==> src/rtl/gp_reg_pkg.sv <==
// Shared definitions for the general-purpose register banks: page IDs,
// control-register offsets and small helpers.
package gp_reg_pkg;

    typedef enum logic [21:0] {
        PAGE_GLOBAL  = 22'd0,
        PAGE_CAPTURE = 22'd1,
        PAGE_LASER   = 22'd2,
        PAGE_BUS     = 22'd3,
        PAGE_OTHER   = 22'd4
    } page_id_e;

    // Control registers sit directly above the general registers.
    function automatic logic [9:0] commit_off(input int n_reg);
        return 10'(n_reg);
    endfunction

    function automatic logic [9:0] status_off(input int n_reg);
        return 10'(n_reg + 1);
    endfunction

    function automatic logic [9:0] errcnt_off(input int n_reg);
        return 10'(n_reg + 2);
    endfunction

    function automatic int clog2(input int v);
        int r;
        r = 0;
        for (int i = 0; i < 31; i++)
            if ((1 << i) < v) r = i + 1;
        return r;
    endfunction

    function automatic logic [31:0] byte_mask(input logic [3:0] be);
        logic [31:0] m;
        for (int k = 0; k < 4; k++)
            m[8*k +: 8] = {8{be[k]}};
        return m;
    endfunction

endpackage

==> src/rtl/gp_pulse_stretch.sv <==
// Stretches a single-cycle trigger into a PULSE_LEN-cycle pulse; a new
// trigger while the pulse is running reloads the count.
module gp_pulse_stretch
    import gp_reg_pkg::*;
#(
    parameter int PULSE_LEN = 1
) (
    input  logic clk,
    input  logic rst,
    input  logic trig_i,
    output logic pulse_o
);
    localparam int CW = clog2(PULSE_LEN + 1);

    logic [CW-1:0] cnt_q, cnt_d;

    always_comb begin
        cnt_d = cnt_q;
        if (trig_i)
            cnt_d = CW'(PULSE_LEN);
        else if (cnt_q != '0)
            cnt_d = cnt_q - CW'(1);
    end

    always_ff @(posedge clk) begin
        if (rst) cnt_q <= '0;
        else     cnt_q <= cnt_d;
    end

    assign pulse_o = (cnt_q != '0);

endmodule

==> src/rtl/gp_reg_bank.sv <==
// Paged register bank: general/pulse/shadowed registers plus COMMIT,
// sticky STATUS and an unmapped-access counter. Two-stage access pipeline.
module gp_reg_bank
    import gp_reg_pkg::*;
#(
    parameter int               N_REG       = 32,
    parameter int unsigned      PAGE_ID     = 1,
    parameter logic [N_REG-1:0] PULSE_MASK  = '0,
    parameter logic [N_REG-1:0] SHADOW_MASK = '0,
    parameter int               PULSE_LEN   = 1
) (
    input  logic                 clk,
    input  logic                 rst,
    input  logic [31:0]          addr,
    input  logic [31:0]          data,
    input  logic [3:0]           be,
    input  logic                 wren,
    input  logic                 rden,
    input  logic [31:0]          sts_in,
    output logic [31:0]          rd_data,
    output logic                 rd_valid,
    output logic [N_REG*32-1:0]  reg_out,
    output logic [N_REG-1:0]     pulse_out,
    output logic                 err
);
    localparam logic [9:0] OFF_COMMIT = commit_off(N_REG);
    localparam logic [9:0] OFF_STATUS = status_off(N_REG);
    localparam logic [9:0] OFF_ERRCNT = errcnt_off(N_REG);

    // Stage 1: registered request
    logic        s1_hit_q, s1_wr_q, s1_rd_q;
    logic [9:0]  s1_off_q;
    logic [31:0] s1_data_q;
    logic [3:0]  s1_be_q;

    always_ff @(posedge clk) begin
        if (rst) begin
            s1_hit_q  <= 1'b0;
            s1_wr_q   <= 1'b0;
            s1_rd_q   <= 1'b0;
            s1_off_q  <= '0;
            s1_data_q <= '0;
            s1_be_q   <= '0;
        end else begin
            s1_hit_q  <= (addr[31:10] == 22'(PAGE_ID));
            s1_wr_q   <= wren;
            s1_rd_q   <= rden;
            s1_off_q  <= addr[9:0];
            s1_data_q <= data;
            s1_be_q   <= be;
        end
    end

    // Stage 2: access
    logic        s2_wr, s2_rd, s2_unmapped, s2_commit;
    logic [31:0] s2_mask, s2_wdata;

    assign s2_wr       = s1_hit_q & s1_wr_q;
    assign s2_rd       = s1_hit_q & s1_rd_q;
    assign s2_mask     = byte_mask(s1_be_q);
    assign s2_wdata    = s1_data_q & s2_mask;
    assign s2_unmapped = (s2_wr | s2_rd) && (s1_off_q > OFF_ERRCNT);
    assign s2_commit   = s2_wr && (s1_off_q == OFF_COMMIT) && s1_data_q[0] && s1_be_q[0];

    logic [N_REG-1:0][31:0] reg_q, reg_d, stg_q, stg_d;
    logic [31:0]            sts_q, sts_d, rd_data_q, rd_data_d;
    logic [15:0]            errcnt_q, errcnt_d;
    logic                   rd_valid_q, err_q;

    always_comb begin
        reg_d = reg_q;
        stg_d = stg_q;
        for (int i = 0; i < N_REG; i++) begin
            if (s2_wr && (s1_off_q == 10'(i))) begin
                if (SHADOW_MASK[i]) stg_d[i] = (stg_q[i] & ~s2_mask) | s2_wdata;
                else                reg_d[i] = (reg_q[i] & ~s2_mask) | s2_wdata;
            end
            if (SHADOW_MASK[i] && s2_commit)
                reg_d[i] = stg_q[i];
        end

        // Set wins over clear on the same bit.
        sts_d = sts_q | sts_in;
        if (s2_wr && (s1_off_q == OFF_STATUS))
            sts_d = (sts_q & ~s2_wdata) | sts_in;

        errcnt_d = errcnt_q;
        if (s2_unmapped) begin
            if (errcnt_q != 16'hFFFF) errcnt_d = errcnt_q + 16'd1;
        end else if (s2_wr && (s1_off_q == OFF_ERRCNT) && (s1_data_q == '0)) begin
            errcnt_d = '0;
        end

        // Reads see the pre-write state; shadowed registers return the live value.
        rd_data_d = '0;
        if (s2_rd) begin
            for (int i = 0; i < N_REG; i++)
                if (s1_off_q == 10'(i)) rd_data_d = reg_q[i];
            if (s1_off_q == OFF_STATUS) rd_data_d = sts_q;
            if (s1_off_q == OFF_ERRCNT) rd_data_d = {16'h0, errcnt_q};
        end
    end

    always_ff @(posedge clk) begin
        if (rst) begin
            reg_q      <= '0;
            stg_q      <= '0;
            sts_q      <= '0;
            errcnt_q   <= '0;
            rd_data_q  <= '0;
            rd_valid_q <= 1'b0;
            err_q      <= 1'b0;
        end else begin
            reg_q      <= reg_d;
            stg_q      <= stg_d;
            sts_q      <= sts_d;
            errcnt_q   <= errcnt_d;
            rd_data_q  <= rd_data_d;
            rd_valid_q <= s2_rd;
            err_q      <= s2_unmapped;
        end
    end

    assign reg_out  = reg_q;
    assign rd_data  = rd_data_q;
    assign rd_valid = rd_valid_q;
    assign err      = err_q;

    for (genvar g = 0; g < N_REG; g++) begin : g_pulse
        if (PULSE_MASK[g]) begin : g_on
            logic trig;
            assign trig = s2_wr && (s1_off_q == 10'(g)) && (s2_wdata != '0);
            gp_pulse_stretch #(.PULSE_LEN(PULSE_LEN)) u_stretch (
                .clk     (clk),
                .rst     (rst),
                .trig_i  (trig),
                .pulse_o (pulse_out[g])
            );
        end else begin : g_off
            assign pulse_out[g] = 1'b0;
        end
    end

endmodule
==> config.mk <==
export PLATFORM = ihp-sg13g2
export DESIGN_NAME = gp_reg_bank
export DESIGN_NICKNAME = d
export VERILOG_FILES = /design/src/rtl/gp_reg_pkg.sv /design/src/rtl/gp_pulse_stretch.sv /design/src/rtl/gp_reg_bank.sv
export SDC_FILE = /design/constraint.sdc
export NUM_CORES = 2
export LEC_CHECK = 0
export BUFFER_PORTS_ARGS = -buffer_cell sg13g2_buf_1
export CORE_MARGIN = 25
export CORE_UTILIZATION = 24
export DETAILED_ROUTE_END_ITERATION = 8
export SYNTH_ARGS = -nofsm -noshare
export SYNTH_HDL_FRONTEND = slang
export SYNTH_SLANG_ARGS = --single-unit
==> constraint.sdc <==
create_clock -name clk -period 2.5 [get_ports clk]
set_clock_uncertainty 0.05 [all_clocks]
set_input_delay 0.5 -clock clk [delete_from_list [all_inputs] [get_ports clk]]
set_output_delay 0.5 -clock clk [all_outputs]
set_load 0.02 [all_outputs]
==> flow_metrics.env <==
export IMPL_fin_crit_ps=2460
export IMPL_drt_iter0_markers=6209
export IMPL_place_worst_setup_slack_ps=-256
export IMPL_drc=0
export IMPL_layout_setup_ws_ps=41.3
export IMPL_worst_pin_slew_ps=691
export IMPL_finalHoldViolCount=0
export IMPL_first_global_vias=57174
export IMPL_startpoint_type="register"
export IMPL_grt_pass1_wl_mm=671
export IMPL_critPathArrivalTime_ps=2720
export IMPL_routedWlPerCell_um=57.2
export IMPL_cts_buffers=194
export IMPL_clk_latency_ps=460
export IMPL_syn_area_per_cell_um2=15.9
export IMPL_clockRootBuffer="buf_16"
export IMPL_drt_total_wl_mm=532
export IMPL_max_slew_margin=0.724
export IMPL_synth_seq_area_share=0.526
export IMPL_grt_max_degree=17
export IMPL_synth_area_leaders="dfrbpq_1 (53%), nand2_1 (16%), a21oi_1 (8.8%)"
export IMPL_pwr_share_clk=0.414
export IMPL_dpl_cell_area_um2=121000
export IMPL_final_area_um2=132000
export IMPL_clk_path_buf_depth=4
export IMPL_yosysWarnings=1
export IMPL_synthCells=6763
export IMPL_clock_fmax_ghz=0.407
export IMPL_clock_sinks=1155
export IMPL_dp_hpwl_mm=454
export IMPL_setup_violations=0
export IMPL_row_count=176
export IMPL_nWellTaps=0
export IMPL_slew_violations=0
export IMPL_final_util=0.296
export IMPL_die_w_um=719
export IMPL_p_leak_nw=20100
export IMPL_antenna_found_initial=28
export IMPL_initial_core_util=0.242
export IMPL_clkTransAtPathRegs_ps=30
export IMPL_ant_nets=0
export IMPL_worstSetupStartpoint="s1_off_q[5]"
export IMPL_path_class="register to register"
export IMPL_fp_dieH_um=719
export IMPL_switching_share=0.168
export IMPL_hold_start="data[13]"
export IMPL_ioPinCount=1194
export IMPL_via_count=61240
export IMPL_die_area_um2=517000
export IMPL_status="complete, but fails checks"
export IMPL_internal_power_mw=37.6
export IMPL_synth_ff_type="dfrbpq_1"
export IMPL_io_buffers=1161
export IMPL_rsz0062_at_grt="true"
export IMPL_dr_pass1_iters=7
export IMPL_cp_data_required_time_ps=2760
export IMPL_max_cap_violations=0
export IMPL_drv_fanout=1
export IMPL_irDropWorstVdd_uv=12700
export IMPL_crit_fanout=8
export IMPL_critPathCaptureType="register"
export IMPL_violations="max-fanout violations"
export IMPL_yosys_area_top_type="dfrbpq_1"
export IMPL_grt_usage=0.127
export IMPL_comb_power_share=0.028
export IMPL_overflow=0
export IMPL_via_per_inst=6.58
export IMPL_nFillCells=29857
export IMPL_r2r_start="s1_off_q[5]"
export IMPL_nets=9397
export IMPL_areaGrowthSynthToFinish_pct=22.3
export IMPL_drive_gt1_frac=0.0591
export IMPL_place_gp_congestion=0.615
export IMPL_cts_tree="done"
export IMPL_core_um2=445000
export IMPL_ys_ff_latch=1155
export IMPL_htree_levels=5
export IMPL_syn_cell_area_um2=108000
export IMPL_fin_crit_sh=0.983
export IMPL_ys_types=37
export IMPL_hp_class="input pin to register"
export IMPL_p_per_area_nw_per_um2=344
export IMPL_synth_top_area_share=0.526
export IMPL_pwr_share_seq=0.557
export IMPL_p_switching_mw=7.58
## cells by family after synthesis
| logic type | count (synthesis) | share of synthesized area |
|---|---|---|
| other cells | 2 | 0.000135 |
| mux | 39 | 0.00677 |
| flops | 1155 | 0.526 |
| buf+inv | 857 | 0.0894 |
| compound gates | 1524 | 0.140 |
| simple gates | 3186 | 0.238 |
## cells in the mapped netlist (8+ instances only)
cell type	count
nand2b_1	38
dfrbpq_1	1155
nor2_1	127
nor2b_1	68
nor4_1	57
buf_1	266
o21ai_1	24
nand3_1	224
a21oi_1	1039
nor2_2	47
nand2_2	34
inv_1	37
nor4_2	21
and4_1	50
nor3_1	18
and2_1	50
and3_1	8
buf_8	90
a21o_1	8
buf_2	287
nand4_1	75
nand2_1	2330
a22oi_1	360
nand3b_1	8
mux2_1	38
buf_4	170
a21oi_2	74
or2_1	10
a221oi_1	19
nor3_2	15
## power groups by stage
stage                     Sequential, mW  Clock, mW  Combinational (mW)
final                               25.2       18.7                1.27
after floorplan                     25.3          0               0.765
after global placement              25.4          0                1.15
after global routing                25.2       19.2                1.35
after detailed placement            25.4          0                1.15
after CTS                           25.2       18.5                1.17
## sequential cells by signal, indices dropped and copies added (netlist names)
register,flops
rd_valid,1
errcnt_q,16
s1_hit_q,1
reg_out,1024
sts_q,32
rd_data,32
s1_off_q,10
s1_wr_q,1
s1_data_q,32
s1_be_q,4
err,1
s1_rd_q,1
## final timing paths
kind,cells after the start,slack [ps],to
hold / removal,2,150,s1_data_q[13]
setup / recovery,10,40,rd_data[5]
setup reg to reg,10,40,rd_data[5]
hold reg to reg,2,260,errcnt_q[12]
## final cells by class
class | count | area (um^2) | share of cell area
inverter | 38 | 209 | 0.00159
clock buffer | 210 | 9530 | 0.0724
timing repair buffer | 1968 | 15200 | 0.116
sequential | 1155 | 56600 | 0.430
tie | 1187 | 8610 | 0.0655
antenna | 4 | 21.8 | 0.000166
multi-input combinational | 4749 | 41400 | 0.315
## worst max-delay path, stage by stage (launching register included)
cell,delay (ps)
dfrbpq_1,230
buf_1,280
inv_1,100
nor2_1,70
buf_1,190
buf_4,170
buf_1,190
nand3_1,110
nand4_1,390
nor4_2,400
a21oi_1,130
## layout by cell type (no fill, tap or decap), drive strengths merged, types with 8 or more instances in the layout
cell type,n
nand3b,8
and3,8
o21ai,24
mux2,38
nand3,224
tiehi,1155
inv,38
a21o,8
dlygate4sd3,29
and4,50
dfrbpq,1155
and2,50
nor3,33
a21oi,1113
nor4,78
or2,10
nor2b,68
nand2,2364
tielo,32
a22oi,360
a221oi,19
nand4,75
buf,2149
nand2b,38
nor2,174
## metrics by stage
stage / hold slack (ps) / setup TNS, ps / power, mW / cells
4_1_cts: 1.44 / -55.8 / 44.8 / 9285
6_report: 154 / 0 / 45.2 / 9311
5_1_grt: 0.589 / -12.9 / 45.7 / 9310
3_3_place_gp: 236 / -438 / 26.5 / 9058
2_1_floorplan: 223 / 0 / 26.1 / 7948
3_5_place_dp: 242 / -519 / 26.5 / 9058
## metal layers
layer | global-route usage | share of wire | wire length, um | vias to the layer above
Metal1 | - | - | - | 27393
Metal2 | 0.282 | 0.45 | 240000 | 29533
Metal3 | 0.212 | 0.46 | 244000 | 3883
Metal4 | 0.0108 | 0.065 | 34600 | 431
Metal5 | 0.00923 | 0.025 | 13300 | -
## what timing repair did
item                       CTS  global route
hold endpoints to repair    14            15
setup endpoints to repair    5            73
setup buffers                3             7
resized for setup            5            15
pin swaps                    3            11
hold buffers                14            15
Note: power is estimated with default switching activity, not from simulation.
